## src/rtl/mac_pkg.sv

```systemverilog
// Shared constants and state encoding for the mac unit and its sequencer.
package mac_pkg;

    localparam int DATA_W  = 16;
    localparam int DEPTH   = 16;
    localparam int ADDR_W  = 4;
    localparam int TIMEOUT = 64;

    // Signed 8.8 fixed point unity.
    localparam logic [15:0] ONE = 16'h0100;

    typedef enum logic [1:0] {
        ST_IDLE      = 2'd0,
        ST_ISSUE     = 2'd1,
        ST_WAIT_DONE = 2'd2,
        ST_RESULT    = 2'd3
    } mac_state_e;

endpackage

```

## src/rtl/mac_seq_if.sv

```systemverilog
// Host load/command/result port and mac-side operand port of mac_seq.
interface mac_seq_if #(
    parameter int DATA_W = mac_pkg::DATA_W,
    parameter int ADDR_W = mac_pkg::ADDR_W
);

    logic              ld_en;
    logic [ADDR_W-1:0] ld_addr;
    logic [DATA_W-1:0] ld_x;
    logic [DATA_W-1:0] ld_w;
    logic              cmd_valid;
    logic [ADDR_W:0]   cmd_len;
    logic              cmd_ready;
    logic              start;
    logic [DATA_W-1:0] mac_in;
    logic [DATA_W-1:0] weight;
    logic              done;
    logic [DATA_W-1:0] mac_out;
    logic              res_valid;
    logic              res_ready;
    logic [DATA_W-1:0] res_data;
    logic              res_err;

    modport slave (
        input  ld_en, ld_addr, ld_x, ld_w, cmd_valid, cmd_len, done, mac_out, res_ready,
        output cmd_ready, start, mac_in, weight, res_valid, res_data, res_err
    );

    modport master (
        output ld_en, ld_addr, ld_x, ld_w, cmd_valid, cmd_len, done, mac_out, res_ready,
        input  cmd_ready, start, mac_in, weight, res_valid, res_data, res_err
    );

endinterface

```

## src/rtl/mac_seq_vec_regfile.sv

```systemverilog
// Vector register file: one synchronous write port, one combinational read port
// with write-through so a same-cycle write is seen by the reader.
module vec_regfile #(
    parameter int DEPTH  = 16,
    parameter int ADDR_W = 4,
    parameter int DATA_W = 16
) (
    input  logic              clk,
    input  logic              wr_en,
    input  logic [ADDR_W-1:0] wr_addr,
    input  logic [DATA_W-1:0] wr_data,
    input  logic [ADDR_W-1:0] rd_addr,
    output logic [DATA_W-1:0] rd_data
);

    logic [DATA_W-1:0] mem_r [DEPTH];

    // Storage write; contents deliberately survive reset.
    always_ff @(posedge clk) begin
        if (wr_en) begin
            mem_r[wr_addr] <= wr_data;
        end
    end

    assign rd_data = (wr_en && (wr_addr == rd_addr)) ? wr_data : mem_r[rd_addr];

endmodule

```

## src/rtl/mac_seq.sv

```systemverilog
// Sequencer streaming x/w operand pairs into a mac unit and returning the
// captured dot product (or a timeout flag) over a valid/ready result port.
module mac_seq #(
    parameter int DATA_W  = mac_pkg::DATA_W,
    parameter int DEPTH   = mac_pkg::DEPTH,
    parameter int ADDR_W  = mac_pkg::ADDR_W,
    parameter int TIMEOUT = mac_pkg::TIMEOUT
) (
    input  logic      clk,
    input  logic      reset,
    mac_seq_if.slave  bus
);

    import mac_pkg::*;

    localparam int WAIT_W = $clog2(TIMEOUT);

    mac_state_e        state_r, state_s;
    logic [ADDR_W-1:0] idx_r, idx_s;
    logic [ADDR_W:0]   len_r, len_s;
    logic [WAIT_W-1:0] wait_r, wait_s;
    logic              start_r, start_s;
    logic [DATA_W-1:0] mac_in_r, mac_in_s;
    logic [DATA_W-1:0] weight_r, weight_s;
    logic              res_valid_r, res_valid_s;
    logic [DATA_W-1:0] res_data_r, res_data_s;
    logic              res_err_r, res_err_s;

    logic              wr_en_s;
    logic [ADDR_W-1:0] rd_addr_s;
    logic [DATA_W-1:0] x_rd_s, w_rd_s;
    logic [ADDR_W:0]   len_clamp_s;

    // Loads are only honoured while idle; the read port looks one pair ahead
    // because the output registers hold the pair currently on the bus.
    assign wr_en_s     = bus.ld_en && (state_r == ST_IDLE);
    assign rd_addr_s   = (state_r == ST_ISSUE) ? (idx_r + ADDR_W'(1)) : ADDR_W'(0);
    assign len_clamp_s = (bus.cmd_len > (ADDR_W+1)'(DEPTH)) ? (ADDR_W+1)'(DEPTH) : bus.cmd_len;

    vec_regfile #(.DEPTH(DEPTH), .ADDR_W(ADDR_W), .DATA_W(DATA_W)) u_x_rf (
        .clk     (clk),
        .wr_en   (wr_en_s),
        .wr_addr (bus.ld_addr),
        .wr_data (bus.ld_x),
        .rd_addr (rd_addr_s),
        .rd_data (x_rd_s)
    );

    vec_regfile #(.DEPTH(DEPTH), .ADDR_W(ADDR_W), .DATA_W(DATA_W)) u_w_rf (
        .clk     (clk),
        .wr_en   (wr_en_s),
        .wr_addr (bus.ld_addr),
        .wr_data (bus.ld_w),
        .rd_addr (rd_addr_s),
        .rd_data (w_rd_s)
    );

    // Next-state and next-output logic for the sequencer FSM.
    always_comb begin
        state_s     = state_r;
        idx_s       = idx_r;
        len_s       = len_r;
        wait_s      = wait_r;
        start_s     = 1'b0;
        mac_in_s    = '0;
        weight_s    = '0;
        res_valid_s = res_valid_r;
        res_data_s  = res_data_r;
        res_err_s   = res_err_r;
        case (state_r)
            ST_IDLE: begin
                if (bus.cmd_valid) begin
                    len_s = len_clamp_s;
                    if (len_clamp_s == (ADDR_W+1)'(0)) begin
                        state_s     = ST_RESULT;
                        res_valid_s = 1'b1;
                        res_data_s  = '0;
                        res_err_s   = 1'b0;
                    end else begin
                        state_s  = ST_ISSUE;
                        idx_s    = '0;
                        start_s  = 1'b1;
                        mac_in_s = x_rd_s;
                        weight_s = w_rd_s;
                    end
                end else begin
                    state_s = ST_IDLE;
                end
            end
            ST_ISSUE: begin
                if ({1'b0, idx_r} == (len_r - (ADDR_W+1)'(1))) begin
                    state_s = ST_WAIT_DONE;
                    wait_s  = '0;
                end else begin
                    idx_s    = idx_r + ADDR_W'(1);
                    mac_in_s = x_rd_s;
                    weight_s = w_rd_s;
                end
            end
            ST_WAIT_DONE: begin
                // done takes priority over an expiring timeout
                if (bus.done) begin
                    state_s     = ST_RESULT;
                    res_valid_s = 1'b1;
                    res_data_s  = bus.mac_out;
                    res_err_s   = 1'b0;
                end else if (wait_r == WAIT_W'(TIMEOUT - 1)) begin
                    state_s     = ST_RESULT;
                    res_valid_s = 1'b1;
                    res_data_s  = '0;
                    res_err_s   = 1'b1;
                end else begin
                    wait_s = wait_r + WAIT_W'(1);
                end
            end
            ST_RESULT: begin
                if (bus.res_ready) begin
                    state_s     = ST_IDLE;
                    res_valid_s = 1'b0;
                end else begin
                    state_s = ST_RESULT;
                end
            end
            default: begin
                state_s     = ST_IDLE;
                res_valid_s = 1'b0;
            end
        endcase
    end

    // State and output registers with synchronous active-low reset.
    always_ff @(posedge clk) begin
        if (!reset) begin
            state_r     <= ST_IDLE;
            idx_r       <= '0;
            len_r       <= '0;
            wait_r      <= '0;
            start_r     <= 1'b0;
            mac_in_r    <= '0;
            weight_r    <= '0;
            res_valid_r <= 1'b0;
            res_data_r  <= '0;
            res_err_r   <= 1'b0;
        end else begin
            state_r     <= state_s;
            idx_r       <= idx_s;
            len_r       <= len_s;
            wait_r      <= wait_s;
            start_r     <= start_s;
            mac_in_r    <= mac_in_s;
            weight_r    <= weight_s;
            res_valid_r <= res_valid_s;
            res_data_r  <= res_data_s;
            res_err_r   <= res_err_s;
        end
    end

    assign bus.cmd_ready = (state_r == ST_IDLE);
    assign bus.start     = start_r;
    assign bus.mac_in    = mac_in_r;
    assign bus.weight    = weight_r;
    assign bus.res_valid = res_valid_r;
    assign bus.res_data  = res_data_r;
    assign bus.res_err   = res_err_r;

endmodule

```

## src/flat_wrapper.sv

```systemverilog
// flat-port wrapper written by rule: the top's interface ports become plain ports
module mac_seq_flat import mac_pkg::*;
#(
    parameter int DATA_W  = mac_pkg::DATA_W,
    parameter int DEPTH   = mac_pkg::DEPTH,
    parameter int ADDR_W  = mac_pkg::ADDR_W,
    parameter int TIMEOUT = mac_pkg::TIMEOUT
)
  (clk, reset, bus_ld_en, bus_ld_addr, bus_ld_x, bus_ld_w, bus_cmd_valid, bus_cmd_len, bus_done, bus_mac_out, bus_res_ready, bus_cmd_ready, bus_start, bus_mac_in, bus_weight, bus_res_valid, bus_res_data, bus_res_err);
  mac_seq_if #(.DATA_W(DATA_W), .ADDR_W(ADDR_W)) bus_i ();
  input  logic clk;
  input  logic reset;
  input wire logic [$bits(bus_i.ld_en)-1:0] bus_ld_en;
  input wire logic [$bits(bus_i.ld_addr)-1:0] bus_ld_addr;
  input wire logic [$bits(bus_i.ld_x)-1:0] bus_ld_x;
  input wire logic [$bits(bus_i.ld_w)-1:0] bus_ld_w;
  input wire logic [$bits(bus_i.cmd_valid)-1:0] bus_cmd_valid;
  input wire logic [$bits(bus_i.cmd_len)-1:0] bus_cmd_len;
  input wire logic [$bits(bus_i.done)-1:0] bus_done;
  input wire logic [$bits(bus_i.mac_out)-1:0] bus_mac_out;
  input wire logic [$bits(bus_i.res_ready)-1:0] bus_res_ready;
  output wire logic [$bits(bus_i.cmd_ready)-1:0] bus_cmd_ready;
  output wire logic [$bits(bus_i.start)-1:0] bus_start;
  output wire logic [$bits(bus_i.mac_in)-1:0] bus_mac_in;
  output wire logic [$bits(bus_i.weight)-1:0] bus_weight;
  output wire logic [$bits(bus_i.res_valid)-1:0] bus_res_valid;
  output wire logic [$bits(bus_i.res_data)-1:0] bus_res_data;
  output wire logic [$bits(bus_i.res_err)-1:0] bus_res_err;
  assign bus_i.ld_en = bus_ld_en;
  assign bus_i.ld_addr = bus_ld_addr;
  assign bus_i.ld_x = bus_ld_x;
  assign bus_i.ld_w = bus_ld_w;
  assign bus_i.cmd_valid = bus_cmd_valid;
  assign bus_i.cmd_len = bus_cmd_len;
  assign bus_i.done = bus_done;
  assign bus_i.mac_out = bus_mac_out;
  assign bus_i.res_ready = bus_res_ready;
  assign bus_cmd_ready = bus_i.cmd_ready;
  assign bus_start = bus_i.start;
  assign bus_mac_in = bus_i.mac_in;
  assign bus_weight = bus_i.weight;
  assign bus_res_valid = bus_i.res_valid;
  assign bus_res_data = bus_i.res_data;
  assign bus_res_err = bus_i.res_err;
  mac_seq #(.DATA_W(DATA_W), .DEPTH(DEPTH), .ADDR_W(ADDR_W), .TIMEOUT(TIMEOUT)) u_core (.clk(clk), .reset(reset), .bus(bus_i));
endmodule
```

## config.mk

```make
export PLATFORM = asap7
export DESIGN_NAME = mac_seq_flat
export DESIGN_NICKNAME = d
export VERILOG_FILES = /design/src/rtl/mac_pkg.sv /design/src/rtl/mac_seq_if.sv /design/src/rtl/mac_seq_vec_regfile.sv /design/src/rtl/mac_seq.sv /design/src/flat_wrapper.sv
export SDC_FILE = /design/constraint.sdc
export NUM_CORES = 1
export LEC_CHECK = 0
export BUFFER_PORTS_ARGS = -buffer_cell BUFx4_ASAP7_75t_R
export CAP_MARGIN = 20
export CORE_MARGIN = 3
export CORE_UTILIZATION = 55
export CORNER = WC
export CTS_CLUSTER_SIZE = 24
export DETAILED_ROUTE_END_ITERATION = 7
export GPL_TIMING_DRIVEN = 0
export HOLD_SLACK_MARGIN = 15.0
export PLACE_DENSITY_LB_ADDON = 0.05
export SLEW_MARGIN = 20
export SYNTH_ARGS = -nofsm -noshare
export SYNTH_HDL_FRONTEND = slang
export SYNTH_HIERARCHICAL = 1
export SYNTH_MINIMUM_KEEP_SIZE = 0
export SYNTH_SLANG_ARGS = --single-unit
```

## constraint.sdc

```tcl
# times in ps, capacitances in fF
create_clock -name clk -period 730 [get_ports clk]
set_clock_uncertainty 5 [all_clocks]
set_input_delay 36.5 -clock clk [delete_from_list [all_inputs] [get_ports clk]]
set_output_delay 36.5 -clock clk [all_outputs]
set_load 1 [all_outputs]
```

==> results.py <==
metrics = {
    "cts": {
        "clock-root-buffer": "BUFx8",
        "cts_buffers": 35,
        "cts_tree": "done",
        "post_cts_resized": 0,
        "path_clk_slew_ps": 23,
        "cts_sinks": 580,
        "cts_setup_buffers": 0,
        "clockBufferDepth": 3,
        "clk_latency_ps": 135,
        "postCtsHoldBufs": 143,
        "htree_levels": 2,
    },
    "power": {
        "ir_drop_v": 0.00325,
        "power_density_nw_per_um2": 6280,
        "p_clk_share_pct": 21.0,
        "power_frac_comb_pct": 30.4,
        "power_switching_uw": 767,
        "leakagePower_uw": 5.37,
        "internal_power_uw": 1970,
        "seqPwrFrac_pct": 48.7,
        "p_total_uw": 2740,
        "p_sw_share_pct": 28.0,
    },
    "sta": {
        "maxSlewViolCount": 0,
        "setup_ws_ps": 42.0,
        "rsz0062_at_grt": "false",
        "fin_crit_sh_pct": 94.2,
        "period_minus_slack_ps": 688,
        "fmaxAchievable_mhz": 1450,
        "hold_viol": 0,
        "setup_viol": 0,
        "relSlewSlack_pct": 43.8,
        "timing_worst_slew_pin_value_ps": 180,
        "fin_hold_ws_ps": 21.6,
        "final.setup.tns_ps": 0,
    },
    "worst_setup_path": {
        "end_kind": "register",
        "critical_path_class": "reg2reg",
        "crit_top_cell": "AND2x2",
        "endpoint": "u_core/bus.weight[12]$_SDFF_PN0_",
        "rr_worst_depth": 9,
        "r2r_slack_ps": 42,
        "max_stage_delay_ps": 107,
        "crit-reg2reg-launch": "u_core/idx_r[1]$_SDFFE_PN0P_",
        "worstPathRequired_ps": 844,
        "critical-path-slowest-cell": "AND3x1",
        "cp_cell_sequence": "XOR2x2 -> AND3x1 -> INVx1 -> AND2x2 -> BUFx2 -> AO32x1 -> OA21x2 -> OA22x2 -> AND2x2",
        "cp_max_fo": 10,
        "worstPathArrival_ps": 802,
        "crit_start": "u_core/idx_r[1]$_SDFFE_PN0P_",
        "startpoint_type": "register",
        "rr_endpoint": "u_core/bus.weight[12]$_SDFF_PN0_",
    },
    "synthesis": {
        "synth.area.top_cells": "DFFHQNx1 43%, NAND2x1 12%, OA21x2 9.1%, AO21x1 7.6%, NOR2x1 5.2%",
        "async_flop_share_pct": 0,
        "ys_seq_elements": 580,
        "synthCells": 3045,
        "ys_seq_area_share_pct": 43.1,
        "yosysTopAreaCell": "DFFHQNx1",
        "synth_top_cell_area_share_pct": 43.1,
        "netlist_area_sq_um": 393,
        "synth_warnings": 35,
        "synth_nets": 3108,
        "syn_area_per_cell_sq_um": 0.129,
        "ys_types": 47,
        "yosysMostFrequentCell": "DFFHQNx1",
        "synth_flop_cell": "DFFHQNx1",
        "synth_common_cells": "580 x DFFHQNx1, 534 x NAND2x1, 350 x OA21x2, 341 x AO21x1, 258 x INVx1",
    },
    "job": {
        "maxCapViolCount": 0,
    },
    "grt": {
        "grt_pass1_wl_mm": 15.3,
        "grt_max_degree": 24,
        "overflow": 0,
        "grt_pass1_vias": 25400,
        "grt_use_total_pct": 11.5,
        "busiest_layer": "M2",
        "gr-usage-m4_pct": 5.95,
        "m3_usage_pct": 20.1,
        "gr-usage-m2_pct": 28.5,
    },
    "floorplan": {
        "die_h_microns": 32.7,
        "fp.coreArea_sq_um": 706,
        "ioPinCount": 115,
        "die_area_sq_um": 1070,
        "fp-row-count": 98,
        "start_util_pct": 55.6,
        "die_width_microns": 32.7,
    },
    "run_status": {
        "run_status": "complete, no violations",
    },
    "detailed_routing": {
        "vias": 29100,
        "dr.pass1.iters": 4,
        "routed_wirelength_mm": 10.7,
        "drc": 0,
        "drt-wirelength-per-cell_microns": 2.97,
        "drt_iter0_markers": 797,
        "viasPerCell": 8.06,
        "antenna_left": 0,
    },
    "final_layout": {
        "area_delta_synth_final_pct": 11.1,
        "diodes": 0,
        "drive_gt1_share_pct": 38.2,
        "nNetsFinal": 3403,
    },
    "placed_design": {
        "dpl.hpwl_mm": 7.80,
        "pre_cts_ws_ps": 67.0,
        "place.gp.congestion": 0.655,
        "io_buffers": 111,
    },
    "hold_path": {
        "hold_path.class": "in2reg",
    },
}
## state kept, by name, indices dropped and copies added (netlist names)
name	count
u_core/state_r	2
u_core/len_r	5
u_core/u_x_rf/mem_r	256
u_core/wait_r	6
u_core/bus.weight	16
u_core/bus.res_valid	1
u_core/bus.res_data	16
u_core/bus.mac_in	16
u_core/idx_r	4
u_core/u_w_rf/mem_r	256
u_core/bus.res_err	1
u_core/bus.start	1
## metal layers
metal / wire (microns) / vias to the layer above
M1: - / 10800
M2: 4010 / 15900
M3: 4480 / 2223
M4: 1980 / 162
M5: 234 / 8
M6: 11 / 0
M7: 0 / -
## power groups by stage
stage	combinational, uW	clock (uW)	sequential [uW]
floorplan	692	0	1340
global placement	796	0	1350
detailed placement	806	0	1350
CTS	824	575	1330
global route	867	597	1350
finish	831	574	1330
## through the flow
step                      std cells  util, %  instance area (sq um)
final                          3608     61.8                    436
after global routing           3608     61.8                    436
after CTS                      3604     61.8                    436
after detailed placement       3402     58.3                    411
after global placement         3402     58.3                    411
after floorplan                3045        -                    393
## worst max-delay path, delay by kind of cell (launching register included)
family                 cells  cell delay, ps
AND/OR/NAND/NOR            3             208
buffers and inverters      2             146
AO/OA/AOI/OAI              3             138
flip-flops                 1             106
XOR/XNOR                   1              64
## worst min-delay path by stage
stage                                                  from                               endpoint  slack [ps]  cells after the start
after global placement    u_core/bus.res_valid$_SDFFE_PN0P_      u_core/bus.res_valid$_SDFFE_PN0P_          83                      1
after detailed placement  u_core/bus.res_valid$_SDFFE_PN0P_      u_core/bus.res_valid$_SDFFE_PN0P_          82                      1
after global routing                            bus_ld_x[8]   u_core/u_x_rf/mem_r[14][8]$_DFFE_PP_          15                      4
after floorplan                                 bus_ld_x[0]   u_core/u_x_rf/mem_r[14][0]$_DFFE_PP_          44                      1
final                                          bus_ld_x[13]  u_core/u_x_rf/mem_r[14][13]$_DFFE_PP_          22                      4
after CTS                                       bus_ld_x[5]   u_core/u_x_rf/mem_r[13][5]$_DFFE_PP_          15                      4
## cells by family after synthesis
| kind of cell | count (synthesis) | share of synthesized area, % |
|---|---|---|
| AOI/OAI and AO/OA | 985 | 26.4 |
| xor gates and xnor gates | 10 | 0.412 |
| buffers and inverters | 517 | 8.43 |
| DFF | 580 | 43.1 |
| and+or+nand+nor | 953 | 21.7 |
## cell usage in the layout, fill, tap and decap left out, types with 4 or more instances in the layout
| cell | n |
|---|---|
| INVx2 | 4 |
| AOI21x1 | 6 |
| AND5x1 | 6 |
| OR3x1 | 27 |
| OR3x2 | 6 |
| BUFx8 | 5 |
| BUFx16f | 32 |
| BUFx10 | 5 |
| OA33x2 | 32 |
| OA211x2 | 164 |
| AO33x2 | 16 |
| XNOR2x2 | 4 |
| OA22x2 | 17 |
| XOR2x2 | 5 |
| AND2x4 | 12 |
| AND4x1 | 5 |
| BUFx4f | 10 |
| BUFx6f | 25 |
| BUFx4 | 111 |
| DFFHQNx1 | 580 |
| BUFx3 | 52 |
| NAND2x1 | 534 |
| OA21x2 | 350 |
| INVx1 | 258 |
| AND2x2 | 83 |
| AO32x1 | 33 |
| AO21x1 | 341 |
| NOR2x1 | 234 |
| AOI221x1 | 17 |
| AND3x1 | 23 |
| BUFx2 | 324 |
| AND4x2 | 4 |
## area by class of cell
| cell class | instances | area (sq um) |
|---|---|---|
| Sequential cell | 580 | 169 |
| Timing Repair Buffer | 258 | 22.0 |
| Fill cell | 3633 | 269 |
| Multi-Input combinational cell | 1948 | 190 |
| Clock buffer | 55 | 14.1 |
| Inverter | 263 | 11.6 |
| Buffer | 254 | 21.5 |
| Tap cell | 246 | 7.17 |
| Clock inverter | 4 | 0.379 |
Note: power is estimated with default switching activity, not from simulation.
